This run uses the IHP SG13G2 PDK with a modified .lib file. The gates' delay, capacitance and power values were changed, so the results differ from those of the original IHP SG13G2. The other PDK files (.lef, .gds, wire RC) are unchanged.

==> config.mk <==
export PLATFORM = ihp-sg13g2
export DESIGN_NAME = scroll_ctrl
export DESIGN_NICKNAME = d
export VERILOG_FILES = /design/src/rtl/fb_pkg.sv /design/src/rtl/rise_detect.sv /design/src/rtl/scroll_ctrl.sv
export SDC_FILE = /design/constraint.sdc
export NUM_CORES = 1
export LEC_CHECK = 0
export BUFFER_PORTS_ARGS = -buffer_cell sg13g2_buf_2
export CAP_MARGIN = 20
export CORE_MARGIN = 20
export CORE_UTILIZATION = 51
export DETAILED_ROUTE_END_ITERATION = 10
export GPL_TIMING_DRIVEN = 1
export LIB_FILES = /design/modified/sg13g2_stdcell_typ_1p20V_25C.lib
export PLACE_DENSITY = 0.78
export SLEW_MARGIN = 20
export SYNTH_ARGS = -nofsm -noshare
export SYNTH_HDL_FRONTEND = slang
export SYNTH_SLANG_ARGS = --single-unit
==> constraint.sdc <==
create_clock -name clk -period 1.4 [get_ports clk]
set_input_delay 0.42 -clock clk [delete_from_list [all_inputs] [get_ports clk]]
set_output_delay 0.42 -clock clk [all_outputs]
set_load 0.01 [all_outputs]
==> src/rtl/fb_pkg.sv <==
// Shared game-state encoding and scroll defaults for the flappy playfield blocks.
// Latency: n/a (types, constants and helpers only).
// Backpressure: n/a.
package fb_pkg;

  typedef enum logic [1:0] {
    ST_IDLE  = 2'd0,
    ST_RUN   = 2'd1,
    ST_DYING = 2'd2,
    ST_OVER  = 2'd3
  } state_e;

  localparam int SPEED_DEF      = 2;
  localparam int PIPE_START_DEF = 639;

  // Score counter increment that sticks at its maximum instead of wrapping.
  function automatic logic [7:0] sat_inc8(input logic [7:0] v);
    return (v == 8'hFF) ? v : v + 8'd1;
  endfunction

endpackage

==> src/rtl/rise_detect.sv <==
// Rising-edge detector for a level input synchronous to clk.
// Latency: rise is combinational from d against a one-cycle history register.
// Backpressure: none; d is sampled every cycle.
module rise_detect (
  input  logic clk,
  input  logic rst_n,
  input  logic d,
  output logic rise
);

  logic d_q, d_d;
  logic armed_q, armed_d;

  // History follows the input; armed goes high one cycle after reset so a
  // level already held high across reset release is not mistaken for a press.
  always_comb begin
    d_d     = d;
    armed_d = 1'b1;
  end

  // History and arm flops.
  always_ff @(posedge clk or negedge rst_n) begin
    if (!rst_n) begin
      d_q     <= 1'b0;
      armed_q <= 1'b0;
    end else begin
      d_q     <= d_d;
      armed_q <= armed_d;
    end
  end

  assign rise = d & ~d_q & armed_q;

endmodule

==> src/rtl/scroll_ctrl.sv <==
// Game-state FSM driving background scroll, grass phase, pipe position and score.
// Latency: one cycle from a sampled input to every registered output.
// Backpressure: none; frame_tick, flap and collide are sampled every cycle.
module scroll_ctrl
  import fb_pkg::*;
#(
  parameter int SPEED        = SPEED_DEF,
  parameter int PIPE_START   = PIPE_START_DEF,
  parameter int DYING_FRAMES = 32,
  parameter int OVER_HOLD    = 16
) (
  input  logic       clk,
  input  logic       rst_n,
  input  logic       frame_tick,
  input  logic       flap,
  input  logic       collide,
  output logic       scroll_en,
  output logic [3:0] grass_pos,
  output logic [9:0] pipe_x,
  output logic [7:0] score,
  output logic [1:0] state
);

  localparam int CNT_MAX = (DYING_FRAMES > OVER_HOLD) ? DYING_FRAMES : OVER_HOLD;
  localparam int CNT_W   = $clog2(CNT_MAX + 1);

  localparam logic [CNT_W-1:0] DYING_LAST = CNT_W'(DYING_FRAMES - 1);
  localparam logic [CNT_W-1:0] OVER_HOLD_C = CNT_W'(OVER_HOLD);
  localparam logic [9:0]       SPEED_X    = 10'(SPEED);
  localparam logic [3:0]       SPEED_G    = 4'(SPEED);
  localparam logic [9:0]       PIPE_RLD   = 10'(PIPE_START);

  state_e           state_q, state_d;
  logic [CNT_W-1:0] cnt_q, cnt_d;
  logic [3:0]       grass_q, grass_d;
  logic [9:0]       pipe_q, pipe_d;
  logic [7:0]       score_q, score_d;
  logic             scroll_q, scroll_d;
  logic             flap_rise;

  rise_detect u_flap_rise (
    .clk   (clk),
    .rst_n (rst_n),
    .d     (flap),
    .rise  (flap_rise)
  );

  // Next-state and datapath: counter cleared on every state entry; playfield
  // only advances on a tick in RUN that is not also a collision.
  always_comb begin
    state_d = state_q;
    cnt_d   = cnt_q;
    grass_d = grass_q;
    pipe_d  = pipe_q;
    score_d = score_q;
    case (state_q)
      ST_IDLE: begin
        if (flap_rise) begin
          state_d = ST_RUN;
          cnt_d   = '0;
        end
      end
      ST_RUN: begin
        if (collide) begin
          state_d = ST_DYING;
          cnt_d   = '0;
        end else if (frame_tick) begin
          grass_d = grass_q + SPEED_G;
          if (pipe_q > SPEED_X) begin
            pipe_d = pipe_q - SPEED_X;
          end else begin
            pipe_d  = PIPE_RLD;
            score_d = sat_inc8(score_q);
          end
        end
      end
      ST_DYING: begin
        if (frame_tick) begin
          if (cnt_q == DYING_LAST) begin
            state_d = ST_OVER;
            cnt_d   = '0;
          end else begin
            cnt_d = cnt_q + 1'b1;
          end
        end
      end
      ST_OVER: begin
        // Presses before the hold period has elapsed are dropped.
        if (flap_rise && (cnt_q >= OVER_HOLD_C)) begin
          state_d = ST_IDLE;
          cnt_d   = '0;
          pipe_d  = PIPE_RLD;
          score_d = 8'd0;
        end else if (frame_tick && (cnt_q < OVER_HOLD_C)) begin
          cnt_d = cnt_q + 1'b1;
        end
      end
      default: begin
        state_d = ST_IDLE;
        cnt_d   = '0;
      end
    endcase
    // Derived from the next state so scroll_en changes on the same edge as state.
    scroll_d = (state_d == ST_RUN);
  end

  // All game state and outputs are registered.
  always_ff @(posedge clk or negedge rst_n) begin
    if (!rst_n) begin
      state_q  <= ST_IDLE;
      cnt_q    <= '0;
      grass_q  <= 4'd0;
      pipe_q   <= PIPE_RLD;
      score_q  <= 8'd0;
      scroll_q <= 1'b0;
    end else begin
      state_q  <= state_d;
      cnt_q    <= cnt_d;
      grass_q  <= grass_d;
      pipe_q   <= pipe_d;
      score_q  <= score_d;
      scroll_q <= scroll_d;
    end
  end

  assign scroll_en = scroll_q;
  assign grass_pos = grass_q;
  assign pipe_x    = pipe_q;
  assign score     = score_q;
  assign state     = state_q;

endmodule
==> ihp-sg13g2_excerpts/config.mk <==
# Excerpt of ihp-sg13g2/config.mk
# The design's config.mk overrides what is set with ?=.
export DONT_USE_CELLS += \
sg13g2_lgcp_1 \
sg13g2_sighold \
sg13g2_slgcp_1 \
sg13g2_dfrbp_2
export IO_PLACER_V ?= Metal2
export IO_PLACER_H ?= Metal3
export MIN_ROUTING_LAYER    ?= Metal2
export MAX_ROUTING_LAYER    ?= Metal5
==> ihp-sg13g2_excerpts/tech.lef <==
# Excerpt of ihp-sg13g2/lef/sg13g2_tech.lef
LAYER Metal2
  TYPE ROUTING ;
  DIRECTION VERTICAL ;
  PITCH 0.48 ;
  WIDTH 0.20 ;
END Metal2
LAYER Metal3
  TYPE ROUTING ;
  DIRECTION HORIZONTAL ;
  PITCH 0.42 ;
  WIDTH 0.20 ;
END Metal3
LAYER Metal4
  TYPE ROUTING ;
  DIRECTION VERTICAL ;
  PITCH 0.48 ;
  WIDTH 0.20 ;
END Metal4
LAYER Metal5
  TYPE ROUTING ;
  DIRECTION HORIZONTAL ;
  PITCH 0.42 ;
  WIDTH 0.20 ;
END Metal5
# Excerpt of ihp-sg13g2/lef/sg13g2_stdcell.lef
SITE CoreSite
  CLASS CORE ;
  SIZE 0.48 BY 3.78 ;
END CoreSite
==> ihp-sg13g2_excerpts/setRC.tcl <==
# Excerpt of ihp-sg13g2/setRC.tcl
# Resistance in kohm and capacitance in pF, per um of wire. Final timing uses extracted values instead.
set_layer_rc -layer Metal2 -resistance 2.53519E-03 -capacitance 1.69121E-04
set_layer_rc -layer Metal3 -resistance 1.54329E-03 -capacitance 1.82832E-04
set_layer_rc -layer Metal4 -resistance 6.31424E-04 -capacitance 1.66454E-04
set_layer_rc -layer Metal5 -resistance 6.84051E-04 -capacitance 8.57431E-05
set_wire_rc -signal -resistance 2.07259E-03 -capacitance 1.73072E-04
set_wire_rc -clock -resistance 2.48603E-03 -capacitance 1.44812E-04
==> ihp-sg13g2_excerpts/modified/cells.lib <==
/* modified .lib: these are not the original PDK's values */
/* An excerpt, not the whole library; the values are the modified ones that the flow read. It holds,
   for a selection of cell families, the type with the most total area after synthesis (run 1). It
   also covers part of the worst setup path after synthesis (run 1). Some of that path's arcs have
   their delay table, with only the index points near the path's slews and loads. The other tables
   are samples, cut to their first index points. Everything else is left out. */
/* /design/modified/sg13g2_stdcell_typ_1p20V_25C.lib (modified) */
library (sg13g2_stdcell_typ_1p20V_25C) {
  delay_model : table_lookup;
  capacitive_load_unit (1,pf);
  leakage_power_unit : "1pW";
  time_unit : "1ns";
  voltage_unit : "1V";
  input_threshold_pct_fall : 50;
  input_threshold_pct_rise : 50;
  nom_voltage : 1.2;
  output_threshold_pct_fall : 50;
  output_threshold_pct_rise : 50;
  slew_lower_threshold_pct_fall : 20;
  slew_lower_threshold_pct_rise : 20;
  slew_upper_threshold_pct_fall : 80;
  slew_upper_threshold_pct_rise : 80;
  power_lut_template (POWER_7x7ds1) {
    variable_1 : input_transition_time;
    variable_2 : total_output_net_capacitance;
  }
  lu_table_template (TIMING_DELAY_7x7ds1) {
    variable_1 : input_net_transition;
    variable_2 : total_output_net_capacitance;
  }
  power_lut_template (passive_POWER_7x1ds1) {
    variable_1 : input_transition_time;
  }
  cell (sg13g2_a21oi_1) {
    area : 9.072;
    cell_leakage_power : 128.214;
    pin (Y) {
      direction : "output";
      function : "!((A1*A2)+B1)";
      timing () {
        related_pin : "A1";
        timing_sense : negative_unate;
        timing_type : combinational;
        cell_rise (TIMING_DELAY_7x7ds1) {
          index_1 ("0.0186, 0.0966, 0.174");
          index_2 ("0.001, 0.0234, 0.039");
          values ( \
            "0.0351826, 0.134027, 0.201552", \
            "0.0544859, 0.158371, 0.226214", \
            "0.0650524, 0.178839, 0.247545" \
          );
        }
      }
    }
    pin (A1) {
      direction : "input";
      capacitance : 0.00406879;
    }
    pin (A2) {
      direction : "input";
      capacitance : 0.00411681;
    }
    pin (B1) {
      direction : "input";
      capacitance : 0.00388569;
    }
  }
  cell (sg13g2_and4_1) {
    area : 14.5152;
    cell_leakage_power : 148.871;
    pin (X) {
      direction : "output";
      function : "(A*B*C*D)";
      timing () {
        related_pin : "A";
        timing_sense : positive_unate;
        timing_type : combinational;
        cell_rise (TIMING_DELAY_7x7ds1) {
          index_1 ("0.0186, 0.0966");
          index_2 ("0.001, 0.0234");
          values ( \
            "0.0933021, 0.161253", \
            "0.117965, 0.186479" \
          );
        }
      }
    }
    pin (A) {
      direction : "input";
      capacitance : 0.00229868;
    }
    pin (B) {
      direction : "input";
      capacitance : 0.00242092;
    }
    pin (C) {
      direction : "input";
      capacitance : 0.00241645;
    }
    pin (D) {
      direction : "input";
      capacitance : 0.00242418;
    }
  }
  cell (sg13g2_buf_1) {
    area : 7.2576;
    cell_leakage_power : 101.492;
    pin (X) {
      direction : "output";
      function : "A";
      timing () {
        related_pin : "A";
        timing_sense : positive_unate;
        timing_type : combinational;
        cell_rise (TIMING_DELAY_7x7ds1) {
          index_1 ("0.0186, 0.0966, 0.174");
          index_2 ("0.001, 0.0234, 0.039");
          values ( \
            "0.0447308, 0.103784, 0.143002", \
            "0.0746769, 0.134305, 0.173588", \
            "0.0934092, 0.153701, 0.192909" \
          );
        }
      }
    }
    pin (A) {
      direction : "input";
      capacitance : 0.0024671;
    }
  }
  cell (sg13g2_dfrbpq_1) {
    area : 48.9888;
    cell_leakage_power : 581.988;
    pin (Q) {
      direction : "output";
      function : "IQ";
      timing () {
        related_pin : "CLK";
        timing_sense : non_unate;
        timing_type : rising_edge;
        cell_rise (TIMING_DELAY_7x7ds1) {
          index_1 ("0.0186, 0.0966, 0.174");
          index_2 ("0.001, 0.0234, 0.039");
          values ( \
            "0.115671, 0.163951, 0.196005", \
            "0.143473, 0.192179, 0.224319", \
            "0.162468, 0.211085, 0.243217" \
          );
        }
      }
    }
    pin (CLK) {
      direction : "input";
      capacitance : 0.00373907;
      internal_power () {
        rise_power (passive_POWER_7x1ds1) {
          index_1 ("0.0186, 0.0966");
          values ( \
            "0.0181168, 0.0174832" \
          );
        }
      }
    }
    pin (D) {
      direction : "input";
      capacitance : 0.00191649;
    }
    pin (RESET_B) {
      direction : "input";
      capacitance : 0.00686699;
    }
    ff (IQ,IQN) {
      clear : "RESET_B'";
      clocked_on : "CLK";
      next_state : "D";
    }
  }
  cell (sg13g2_inv_1) {
    area : 5.4432;
    cell_leakage_power : 53.5527;
    pin (Y) {
      direction : "output";
      function : "!(A)";
      timing () {
        related_pin : "A";
        timing_sense : negative_unate;
        timing_type : combinational;
        cell_rise (TIMING_DELAY_7x7ds1) {
          index_1 ("0.0186, 0.0966, 0.174");
          index_2 ("0.001, 0.0234, 0.039");
          values ( \
            "0.0187139, 0.0772562, 0.116605", \
            "0.0362484, 0.115915, 0.156831", \
            "0.045008, 0.146537, 0.192226" \
          );
        }
      }
    }
    pin (A) {
      direction : "input";
      capacitance : 0.00329757;
    }
  }
  cell (sg13g2_mux2_1) {
    area : 18.144;
    cell_leakage_power : 179.827;
    pin (X) {
      direction : "output";
      function : "(!S*A0)+(S*A1)";
      timing () {
        related_pin : "A0";
        timing_sense : positive_unate;
        timing_type : combinational;
        cell_rise (TIMING_DELAY_7x7ds1) {
          index_1 ("0.0186, 0.0966");
          index_2 ("0.001, 0.0234");
          values ( \
            "0.068431, 0.1296", \
            "0.0991918, 0.160649" \
          );
        }
      }
    }
    pin (A0) {
      direction : "input";
      capacitance : 0.00344788;
    }
    pin (A1) {
      direction : "input";
      capacitance : 0.00357692;
    }
    pin (S) {
      direction : "input";
      capacitance : 0.00626238;
    }
  }
  cell (sg13g2_nand2_1) {
    area : 7.2576;
    cell_leakage_power : 75.5584;
    pin (Y) {
      direction : "output";
      function : "!(A*B)";
      timing () {
        related_pin : "A";
        timing_sense : negative_unate;
        timing_type : combinational;
        cell_rise (TIMING_DELAY_7x7ds1) {
          index_1 ("0.0186, 0.0966, 0.174");
          index_2 ("0.001, 0.0234");
          values ( \
            "0.0270344, 0.103364", \
            "0.0520097, 0.15412", \
            "0.0644734, 0.194337" \
          );
        }
      }
    }
    pin (A) {
      direction : "input";
      capacitance : 0.0041846;
    }
    pin (B) {
      direction : "input";
      capacitance : 0.00431827;
    }
  }
  cell (sg13g2_nand2_2) {
    area : 10.8864;
    pin (Y) {
      direction : "output";
      function : "!(A*B)";
      timing () {
        related_pin : "A";
        timing_sense : negative_unate;
        timing_type : combinational;
        cell_rise (TIMING_DELAY_7x7ds1) {
          index_1 ("0.174, 0.3294");
          index_2 ("0.001, 0.0468");
          values ( \
            "0.0570293, 0.193926", \
            "0.0698005, 0.256265" \
          );
        }
      }
    }
    pin (A) {
      direction : "input";
      capacitance : 0.00810785;
    }
    pin (B) {
      direction : "input";
      capacitance : 0.00828404;
    }
  }
  cell (sg13g2_nand3b_1) {
    area : 12.7008;
    pin (Y) {
      direction : "output";
      function : "!(!A_N*B*C)";
      timing () {
        related_pin : "A_N";
        timing_sense : positive_unate;
        timing_type : combinational;
        cell_fall (TIMING_DELAY_7x7ds1) {
          index_1 ("0.0966, 0.174, 0.3294, 0.6408");
          index_2 ("0.001, 0.0234, 0.039");
          values ( \
            "0.128174, 0.292308, 0.403678", \
            "0.151287, 0.315509, 0.427103", \
            "0.184499, 0.348524, 0.460065", \
            "0.229296, 0.393277, 0.504593" \
          );
        }
      }
      timing () {
        related_pin : "C";
        timing_sense : negative_unate;
        timing_type : combinational;
        cell_fall (TIMING_DELAY_7x7ds1) {
          index_1 ("0.0186, 0.0966, 0.174");
          index_2 ("0.001, 0.0234");
          values ( \
            "0.0716793, 0.23361", \
            "0.101414, 0.270072", \
            "0.121297, 0.301103" \
          );
        }
      }
    }
    pin (A_N) {
      direction : "input";
      capacitance : 0.00322271;
    }
    pin (B) {
      direction : "input";
      capacitance : 0.00431098;
    }
    pin (C) {
      direction : "input";
      capacitance : 0.00433527;
    }
  }
  cell (sg13g2_nand4_1) {
    area : 10.8864;
    pin (Y) {
      direction : "output";
      function : "!(A*B*C*D)";
      timing () {
        related_pin : "B";
        timing_sense : negative_unate;
        timing_type : combinational;
        cell_fall (TIMING_DELAY_7x7ds1) {
          index_1 ("0.0186, 0.0966, 0.174");
          index_2 ("0.001, 0.0234, 0.039");
          values ( \
            "0.0847556, 0.296546, 0.442123", \
            "0.115554, 0.334658, 0.480949", \
            "0.137488, 0.370798, 0.518165" \
          );
        }
      }
    }
    pin (A) {
      direction : "input";
      capacitance : 0.00416299;
    }
    pin (B) {
      direction : "input";
      capacitance : 0.00436499;
    }
    pin (C) {
      direction : "input";
      capacitance : 0.00439215;
    }
    pin (D) {
      direction : "input";
      capacitance : 0.00434904;
    }
  }
  cell (sg13g2_nor2_1) {
    area : 7.2576;
    cell_leakage_power : 64.6803;
    pin (Y) {
      direction : "output";
      function : "!(A+B)";
      timing () {
        related_pin : "A";
        timing_sense : negative_unate;
        timing_type : combinational;
        cell_rise (TIMING_DELAY_7x7ds1) {
          index_1 ("0.0186, 0.0966, 0.174");
          index_2 ("0.001, 0.0234, 0.039");
          values ( \
            "0.0268467, 0.110667, 0.168125", \
            "0.0419908, 0.130586, 0.188237", \
            "0.0502195, 0.147965, 0.206353" \
          );
        }
      }
      internal_power () {
        related_pin : "B";
        rise_power (POWER_7x7ds1) {
          index_1 ("0.0186, 0.0966");
          index_2 ("0.001, 0.0234, 0.039");
          values ( \
            "0.0025335, 0.00300736, 0.0030102", \
            "0.00243888, 0.00272008, 0.00276036" \
          );
        }
      }
    }
    pin (A) {
      direction : "input";
      capacitance : 0.00316231;
    }
    pin (B) {
      direction : "input";
      capacitance : 0.00303582;
    }
  }
  cell (sg13g2_o21ai_1) {
    area : 9.072;
    cell_leakage_power : 86.1152;
    pin (Y) {
      direction : "output";
      function : "!((A1+A2)*B1)";
      timing () {
        related_pin : "A1";
        timing_sense : negative_unate;
        timing_type : combinational;
        cell_rise (TIMING_DELAY_7x7ds1) {
          index_1 ("0.0186, 0.0966, 0.174");
          index_2 ("0.001, 0.0234");
          values ( \
            "0.0608258, 0.203501", \
            "0.086767, 0.232989", \
            "0.103634, 0.258226" \
          );
        }
      }
      internal_power () {
        related_pin : "B1";
        rise_power (POWER_7x7ds1) {
          index_1 ("0.0186, 0.0966, 0.174");
          index_2 ("0.001, 0.0234, 0.039");
          values ( \
            "0.0034868, 0.00454417, 0.00452848", \
            "0.00317104, 0.00405822, 0.00413845", \
            "0.00347632, 0.00376039, 0.00404113" \
          );
        }
      }
    }
    pin (A1) {
      direction : "input";
      capacitance : 0.00397843;
    }
    pin (A2) {
      direction : "input";
      capacitance : 0.00394191;
    }
    pin (B1) {
      direction : "input";
      capacitance : 0.00378736;
    }
  }
  cell (sg13g2_or2_1) {
    area : 9.072;
    cell_leakage_power : 105.703;
    pin (X) {
      direction : "output";
      function : "(A+B)";
      timing () {
        related_pin : "A";
        timing_sense : positive_unate;
        timing_type : combinational;
        cell_rise (TIMING_DELAY_7x7ds1) {
          index_1 ("0.0186, 0.0966, 0.174");
          index_2 ("0.001, 0.0234");
          values ( \
            "0.0445297, 0.0966494", \
            "0.073889, 0.126422", \
            "0.0928226, 0.146043" \
          );
        }
      }
    }
    pin (A) {
      direction : "input";
      capacitance : 0.00286375;
    }
    pin (B) {
      direction : "input";
      capacitance : 0.00266466;
    }
  }
  cell (sg13g2_tiehi) {
    area : 7.2576;
    cell_leakage_power : 49.9368;
    pin (L_HI) {
      direction : "output";
      function : "1";
    }
  }
  cell (sg13g2_xor2_1) {
    area : 14.5152;
    cell_leakage_power : 234.718;
    pin (X) {
      direction : "output";
      function : "(A^B)";
      timing () {
        related_pin : "A";
        timing_sense : non_unate;
        timing_type : combinational;
        cell_rise (TIMING_DELAY_7x7ds1) {
          index_1 ("0.0186, 0.0966");
          index_2 ("0.001, 0.0234");
          values ( \
            "0.0593135, 0.192574", \
            "0.088213, 0.226005" \
          );
        }
      }
    }
    pin (A) {
      direction : "input";
      capacitance : 0.0074114;
    }
    pin (B) {
      direction : "input";
      capacitance : 0.00662494;
    }
  }
}
Results with the modified .lib:
The excerpt's cells in the synthesized netlist (run 1)
{ "synth_cell_usage": {"columns": ["lib_cell", "count", "total_area_um2"], "rows": [
  ["dfrbpq_1", 32, 1567.6],
  ["o21ai_1", 18, 163.3],
  ["nor2_1", 20, 145.2],
  ["nand2_1", 13, 94.3],
  ["a21oi_1", 10, 90.7],
  ["inv_1", 15, 81.6],
  ["nand3b_1", 6, 76.2],
  ["mux2_1", 4, 72.6],
  ["xor2_1", 5, 72.6],
  ["and4_1", 4, 58.1],
  ["nand4_1", 5, 54.4],
  ["buf_1", 5, 36.3],
  ["or2_1", 4, 36.3],
  ["nand2_2", 1, 10.9],
  ["tiehi", 1, 7.3],
  ["types not in the excerpt (14)", 47, 498.9],
  ["all cells", 190, 3066.3]
]} }

Cell delays on the worst setup path before layout (run 1)
OpenSTA, ideal clock, no wires.
{ "synth_path_start": {"path_type": "input port to flip-flop", "port_arrival_ns": 0.4200} }
{ "synth_path_arcs": {"columns": ["lib_cell", "pins", "edge_in_out", "input_transition_ns", "load_pF", "cell_delay_ns"], "rows": [
  ["nand3b_1", "C -> Y", "rise -> fall", 0.0000, 0.0190, 0.1932],
  ["nand3b_1", "A_N -> Y", "fall -> fall", 0.2134, 0.0240, 0.3282],
  ["nand2_2", "A -> Y", "fall -> rise", 0.2616, 0.0292, 0.1659],
  ["nand4_1", "B -> Y", "rise -> fall", 0.1346, 0.0041, 0.1578],
  ["nand2_1", "A -> Y", "fall -> rise", 0.1138, 0.0019, 0.0591]
]} }
{ "synth_path_end": {"arrival_ns": 1.3242, "t_required_ns": 1.3084, "slack_ns": -0.0158} }

Results with the modified .lib:
==> impl_metrics.tcl, run 1 <==
set metrics [dict create \
    dieArea_um2 13800 \
    root_buffer "buf_4" \
    worst_slew_pin_slew_ps 252 \
    synth_cell_types 29 \
    overflow 0 \
    htree_num_levels 3 \
    wl_per_cell_um 25.1 \
    required_ps 1520 \
    clockPowerShare 0.149 \
    min_path_type "register to register" \
    grt_antenna_before_repair 0 \
    cts_tree "built" \
    synthCells 190 \
    fmax_ghz 0.820 \
    grt_usage 0.0618 \
    worstHoldStart "grass_pos[3]" \
    crit_path_max_fanout 7 \
    arrival_ps 1340 \
    viasPerCell 6.47 \
    r2r_cells 5 \
    hold_depth 1 \
    wl_metal3_um 2410 \
    path_buf_inv 0 \
    clk_path_buf_depth 2 \
    pwr-share-comb 0.185 \
    switching_share 0.190 \
    taps 0 \
    fin_tns_setup_ps 0 \
    cts_made_buffers 9 \
    drc 0 \
    gp_congestion 0.496 \
    max_stage_delay_ps 220 \
    port_buffers 28 \
    drive_above_1_share 0.163 \
    ys_ff_latch 32 \
    totalWireLength_um 6000 \
    r2r_start "pipe_x[3]" \
    grt_max_degree 9 \
    fin_crit_ps 1220 \
    path_cells "nand4_1 -> nor4_1 -> nor2b_1 -> and4_1 -> mux2_1" \
    placed_area_um2 3410 \
    first_pass_iters 4 \
    synth-main-ff-cell "dfrbpq_1" \
    finalMaxSlewViolations 0 \
    die_x_um 118 \
    cts_setup_buffers 0 \
    cp-end-kind "register" \
    netlist_area_um2 3070 \
    power.internal_mw 3.28 \
    nNetsFinal 246 \
    grt_pass1_vias 1513 \
    vias 1546 \
    finalCritPeriodShare 0.871 \
    placementRows 19 \
    maxCapViolCount 0 \
    power_density_nw_per_um2 1140 \
    clock_sinks 32 \
    crit_type "register to register" \
    reg2reg_to "score[2]" \
    cts_resized 0 \
    start_util 0.552 \
    p_sw_mw 0.767 \
    core_um2 5550 \
    fp.dieH_um 118 \
    crit_slowest_cell "nor4_1" \
    multi_input_area_um2 1370 \
    antenna_left 0 \
    drtIter0Drc 94 \
    avgSynthCellArea_um2 16.1 \
    power_leakage_nw 125 \
    grt_pass1_wl_um 9520 \
    seqCellArea_um2 1570 \
    fin_skew_ps 6.13 \
    clock_latency_ps 200 \
    syn_nets 195 \
    hold_buffers 0 \
    wl_metal2_um 3330 \
    dp_cells 230 \
    syn_to_final_growth_pct 15.4 \
    slew_headroom 0.900 \
    n_fill_cell 306 \
    drv_fanout 0 \
    final_area_um2 3540 \
    ir_drop_uv 8230 \
    rsz0062_at_grt "false" \
    antenna_cells 0 \
    ys_warn_count 1 \
    report.power.total_mw 4.05 \
    min_to "grass_pos[3]" \
    cp_top_family "simple AND/OR/NAND/NOR gates" \
    path_clk_slew_ps 40 \
    yosysSeqAreaShare 0.511 \
    start_kind "register" \
    dr_wl_metal4_um 254 \
    status "finished clean" \
    hold_violations 0 \
    r2r_slack_ps 180 \
    io_pins 30 \
    fin_cells 239 \
    detailed_place_hpwl_um 4600 \
    setup_viol 0 \
    p_seq_frac 0.667 \
]
-- sequential cells by signal, indices dropped and copies added (netlist names) --
| register | flops |
|---|---|
| cnt_q | 6 |
| grass_pos | 3 |
| pipe_x | 10 |
| score | 8 |
| scroll_en | 1 |
| state | 2 |
| u_flap_rise.armed_q | 1 |
| u_flap_rise.d_q | 1 |
-- through the flow --
step	utilization	worst slack (ps)	hold slack [ps]
floorplan	-	-12.9	206
global placement	0.614	127	217
detailed placement	0.614	69.0	223
CTS	0.638	188	231
global route	0.638	47.7	255
finish	0.638	181	234
-- cells in the mapped netlist (5+ instances only) --
master | n | area [um^2]
dfrbpq_1 | 32 | 1570
nor2_1 | 20 | 145
xor2_1 | 5 | 72.6
nand3b_1 | 6 | 76.2
nand2_1 | 13 | 94.3
a21oi_1 | 10 | 90.7
o21ai_1 | 18 | 163
buf_1 | 5 | 36.3
nand4_1 | 5 | 54.4
nand3_1 | 6 | 54.4
nor3_1 | 13 | 118
inv_1 | 15 | 81.6
-- worst max path at each step --
stage / depth (start not counted) / end / start
2_1_floorplan: 5 / pipe_x[6] / flap
3_3_place_gp: 7 / score[6] / collide
3_5_place_dp: 7 / score[6] / collide
4_1_cts: 5 / score[2] / pipe_x[3]
5_1_grt: 7 / pipe_x[7] / pipe_x[3]
6_report: 5 / score[2] / pipe_x[3]
-- cell type report --
cell class                 instances  share of cell area
inverter                          15              0.0231
multi-input combinational        136               0.386
clock buffer                       9              0.0369
sequential                        32               0.443
tie                                2             0.00410
timing repair buffer              45               0.107
-- power by group through the flow --
stage | logic (mW) | clock network, mW | registers [mW]
after floorplan | 0.473 | 0 | 2.69
after global placement | 0.733 | 0 | 2.71
after detailed placement | 0.750 | 0 | 2.72
after CTS | 0.757 | 0.613 | 2.70
after global routing | 0.814 | 0.654 | 2.72
final | 0.748 | 0.602 | 2.70
-- routing by layer --
| metal | track usage | share of wire |
|---|---|---|
| Metal2 | 0.170 | 0.56 |
| Metal3 | 0.0879 | 0.40 |
| Metal4 | 0 | 0.042 |
| Metal5 | 0 | 0 |
-- cell usage in the layout, fill, tap and decap left out, drive strengths merged --
master,n
buf,54
dfrbpq,32
nor2,20
o21ai,18
inv,15
nand2,14
nor3,13
a21oi,10
nand3b,6
nand3,6
nand4,5
xor2,5
and4,4
mux2,4
a221oi,4
or2,4
nor2b,3
nor4,3
and2,3
xnor2,3
nand2b,2
and3,2
a21o,2
or3,2
a22oi,2
or4,1
tielo,1
tiehi,1
-- logic make-up after synthesis --
family / after synthesis / share of synthesized area
flip-flops: 32 / 0.511
XOR/XNOR: 8 / 0.0379
buffers and inverters: 20 / 0.0385
other: 2 / 0.00473
AO/OA/AOI/OAI: 36 / 0.117
AND/OR/NAND/NOR: 88 / 0.267
multiplexers: 4 / 0.0237
No activity file was read; power rests on OpenSTA's default activity.
==> inputs of run 2 (changes only) <==
--- a/config.mk
+++ b/config.mk
@@ -8,11 +8,13 @@
 export BUFFER_PORTS_ARGS = -buffer_cell sg13g2_buf_2
 export CAP_MARGIN = 20
 export CORE_MARGIN = 20
-export CORE_UTILIZATION = 51
+export CORE_UTILIZATION = 52
+export CTS_BUF_LIST = sg13g2_buf_4
 export DETAILED_ROUTE_END_ITERATION = 10
 export GPL_TIMING_DRIVEN = 1
 export LIB_FILES = /design/modified/sg13g2_stdcell_typ_1p20V_25C.lib
-export PLACE_DENSITY = 0.78
+export PLACE_DENSITY = 0.79
+export SKIP_CTS_REPAIR_TIMING = 1
 export SLEW_MARGIN = 20
 export SYNTH_ARGS = -nofsm -noshare
 export SYNTH_HDL_FRONTEND = slang
Results with the modified .lib:
==> impl_metrics.tcl, run 2 (synthesis gave the netlist of run 1 again) <==
set metrics [dict create \
    port_buffers 28 \
    grt_usage 0.0608 \
    final_area_um2 3550 \
    overflow 0 \
    crit_type "register to register" \
    largest_reg_flops 10 \
    fmax_ghz 0.817 \
    wl_metal2_um 3150 \
    totalWireLength_um 5840 \
    io_pins 30 \
    cts_tree "built" \
    fin_crit_ps 1220 \
    core_um2 5480 \
    ir_drop_uv 13500 \
    required_ps 1510 \
    worstHoldStart "grass_pos[3]" \
    power_leakage_nw 123 \
    gp_congestion 0.498 \
    maxCapViolCount 0 \
    hold_violations 0 \
    path_clk_slew_ps 30 \
    r2r_cells 5 \
    htree_num_levels 3 \
    finish.utilization 0.648 \
    drc 0 \
    preCtsSetupSlack_ps 97.1 \
    min_to "grass_pos[3]" \
    root_buffer "buf_4" \
    detailed_place_hpwl_um 4530 \
    power_density_nw_per_um2 1140 \
    cp-end-kind "register" \
    start_util 0.559 \
    fin_tns_setup_ps 0 \
    vias 1538 \
    grt_antenna_before_repair 0 \
    slew_headroom 0.899 \
    taps 0 \
    fin_skew_ps 4.22 \
    dr_wl_metal4_um 226 \
    status "finished clean" \
    n_fill_cell 287 \
    placed_area_um2 3410 \
    fin_cells 239 \
    layout_commonest_cell "dfrbpq_1" \
    r2r_start "pipe_x[3]" \
    grt_pass1_vias 1556 \
    die_x_um 117 \
    antenna_cells 0 \
    r2r_slack_ps 180 \
    drive_above_1_share 0.167 \
    reg2reg_to "score[4]" \
    fp.dieH_um 117 \
    setup_ws_ps 175 \
    report.power.total_mw 4.04 \
    setup_viol 0 \
    rsz0062_at_grt "false" \
    worst_slew_pin_slew_ps 254 \
    grt_pass1_wl_um 9270 \
    finalCritPeriodShare 0.875 \
    antenna_left 0 \
    nNetsFinal 246 \
    drtIter0Drc 94 \
    syn_to_final_growth_pct 15.8 \
    fin_hold_ws_ps 223 \
    dieArea_um2 13600 \
    arrival_ps 1330 \
    viasPerCell 6.44 \
    clock_sinks 32 \
    multi_input_area_um2 1380 \
    placementRows 19 \
    wl_metal3_um 2460 \
    clk_path_buf_depth 2 \
    finalMaxSlewViolations 0 \
    grt_max_degree 9 \
    min_path_type "register to register" \
    mostFrequentLayoutCells "dfrbpq_1, buf_2, nor2_1, o21ai_1, buf_1" \
    dp_cells 230 \
    hold_depth 1 \
    seqCellArea_um2 1570 \
    first_pass_iters 4 \
    start_kind "register" \
    clock_latency_ps 200 \
    cts_made_buffers 9 \
    drv_fanout 0 \
    wl_per_cell_um 24.4 \
    crit_path_max_fanout 7 \
]
[run 2: worst max-delay path by stage]
stage               from         to  slack (ps)  cells past startpoint
2_1_floorplan       flap  pipe_x[6]         -10                      5
3_3_place_gp        flap   cnt_q[4]         140                      7
3_5_place_dp     collide   score[4]         100                      6
4_1_cts        pipe_x[3]   score[4]         130                      5
5_1_grt        pipe_x[3]   score[4]          70                      5
6_report       pipe_x[3]   score[4]         180                      5
[run 2: report_power, final]
part,internal [mW],total (mW),switching (mW)
Combinational,0.398,0.749,0.351
Sequential,2.53,2.70,0.170
Clock,0.353,0.595,0.241
Total,3.28,4.04,0.762
[run 2: layout make-up]
type | count | share of cell area
tie cells | 2 | 0.00409
multi-input cells | 136 | 0.388
inverters | 15 | 0.0230
flip-flops and latches | 32 | 0.441
clock buffers | 9 | 0.0368
repair buffers | 45 | 0.107
[run 2: routing by layer]
layer   part of all wire  global-route usage
Metal3              0.42              0.0893
Metal2              0.54               0.160
Metal4             0.039             0.00310
Metal5                 0                   0
[run 2: worst max-delay path: stages (launching register included)]
cell and delay [ps]:
dfrbpq_1 180, nand4_1 240, nor4_2 170, nor2b_1 200
nand3_1 190, mux2_1 160
==> inputs of run 3 (changes only) <==
--- a/config.mk
+++ b/config.mk
@@ -5,6 +5,7 @@
 export SDC_FILE = /design/constraint.sdc
 export NUM_CORES = 1
 export LEC_CHECK = 0
+export ABC_AREA = 1
 export BUFFER_PORTS_ARGS = -buffer_cell sg13g2_buf_2
 export CAP_MARGIN = 20
 export CORE_MARGIN = 20
Results with the modified .lib:
==> impl_metrics.tcl, run 3 <==
set metrics [dict create \
    clock_latency_ps 200 \
    antenna_left 0 \
    io_pins 30 \
    synthCells 225 \
    avgSynthCellArea_um2 14.1 \
    wl_per_cell_um 18.8 \
    min_path_type "register to register" \
    drtIter0Drc 56 \
    largest_reg_flops 10 \
    drive_above_1_share 0.228 \
    required_ps 1510 \
    grt_antenna_before_repair 0 \
    rsz0062_at_grt "false" \
    grt_busiest_layer "Metal2" \
    grt_max_degree 9 \
    overflow 0 \
    htree_num_levels 3 \
    crit_slowest_cell "nor3_2" \
    clk_path_buf_depth 2 \
    nNetsFinal 274 \
    syn_nets 230 \
    viasPerCell 5.19 \
    synth-main-ff-cell "dfrbpq_1" \
    synth.area.top_cells "dfrbpq_1, nor2_1, nor3_1, inv_1, a21oi_1" \
    preCtsSetupSlack_ps 239 \
    ys_ff_latch 32 \
    gr-usage-metal2 0.131 \
    metal4_usage 0 \
    fmax_ghz 1.04 \
    finish.utilization 0.641 \
    arrival_ps 1080 \
    yosysSeqAreaShare 0.496 \
    start_util 0.566 \
    grt_pass1_wl_um 8010 \
    start_kind "primary input" \
    cp-end-kind "register" \
    drc 0 \
    hold_violations 0 \
    finalCritPeriodShare 0.688 \
    synth_top_cell_by_area "dfrbpq_1" \
    fp.dieH_um 118 \
    grt_pass1_vias 1371 \
    root_buffer "buf_4" \
    cts_tree "built" \
    fin_hold_ws_ps 207 \
    path_cells "buf_2 -> inv_1 -> nor3_2 -> nor2b_2 -> nor2_1 -> nor2_2 -> nor2_1 -> nor2_2 -> inv_4 -> nor3_1 -> a21oi_1 -> inv_1" \
    path_clk_slew_ps 40 \
    cts_made_buffers 9 \
    report.power.total_mw 4.65 \
    max_stage_delay_ps 90 \
    grt_usage 0.0528 \
    first_pass_iters 4 \
    maxCapViolCount 0 \
    placementRows 19 \
    clock_sinks 32 \
    crit_type "primary input to register" \
    core_um2 5580 \
    syn_to_final_growth_pct 13.1 \
    slew_headroom 0.900 \
    ir_drop_uv 11100 \
    setup_ws_ps 436 \
    netlist_area_um2 3160 \
    power_density_nw_per_um2 1300 \
    synth_common_cells "nor2_1, inv_1, nor3_1" \
    layout_commonest_cell "nor2_1" \
    setup_viol 0 \
    mostFrequentLayoutCells "nor2_1, inv_1, nor3_1, dfrbpq_1, buf_2" \
    drv_fanout 0 \
    gp_congestion 0.496 \
    totalWireLength_um 5010 \
    synth_cell_types 22 \
    vias 1387 \
    status "finished clean" \
    taps 0 \
    fin_crit_ps 964 \
    detailed_place_hpwl_um 3970 \
    fin_skew_ps 4.90 \
    synth.most_common_cell "nor2_1" \
    die_x_um 118 \
    metal3_usage 0.0858 \
    crit_path_max_fanout 7 \
    synth_top_area_share 0.496 \
    finalMaxSlewViolations 0 \
    power_leakage_nw 127 \
    dieArea_um2 13900 \
    ys_warn_count 1 \
    fin_tns_setup_ps 0 \
    antenna_cells 0 \
    worst_slew_pin_slew_ps 250 \
    port_buffers 28 \
]
-- run 3: changes by cell type after synthesis, moves of 5 or more --
cell / previous run / this run
nand3b_1: 6 / 0
xor2_1: 5 / 0
nor2_1: 20 / 55
inv_1: 15 / 45
nand4_1: 5 / 0
nor3_1: 13 / 36
nand2_1: 13 / 4
o21ai_1: 18 / 0
nand3_1: 6 / 0
nor2b_2: 0 / 5
-- run 3: area by class of cell --
cell class	instances	area, um^2
Clock buffer	9	131
Fill cell	295	2010
Inverter	50	285
Multi-Input combinational cell	138	1260
Sequential cell	32	1570
Tie cell	2	14.5
Timing Repair Buffer	36	321
-- run 3: final timing paths --
path / start / to / slack (ps) / cells after the start
max: flap / cnt_q[2] / 440 / 12
min: cnt_q[5] / cnt_q[5] / 210 / 1
max reg2reg: score[0] / score[6] / 490 / 9
min reg2reg: cnt_q[5] / cnt_q[5] / 210 / 1
max in group asynchronous: rst_n / score[6] / 660 / 3
min in group asynchronous: rst_n / state[0] / 410 / 1
-- run 3: stage by stage --
step | instance area [um^2] | instances
6_report | 3580 | 267
3_5_place_dp | 3450 | 258
2_1_floorplan | 3160 | 225
3_3_place_gp | 3450 | 258
4_1_cts | 3580 | 267
5_1_grt | 3580 | 267
-- run 3: kinds of logic after synthesis --
family	count (synthesis)	share of synthesized area
and+or+nand+nor	119	0.332
buffers and inverters	53	0.102
DFF	32	0.496
AOI/OAI and AO/OA	14	0.0436
xor gates and xnor gates	5	0.0229
other	2	0.00459
-- run 3: critical path: cells and delay by family --
kind / cells / cell delay [ps]
and+or+nand+nor: 7 / 450
buffers and inverters: 4 / 160
AOI/OAI and AO/OA: 1 / 30
-- run 3: per-layer routing --
metal	routed length [um]	part of all wire
Metal5	0	0
Metal4	94	0.019
Metal3	2210	0.44
Metal2	2700	0.54
-- run 3: where the power goes --
part | internal (mW) | switching [mW]
clock network | 0.353 | 0.244
registers | 2.74 | 0.173
logic | 0.559 | 0.580
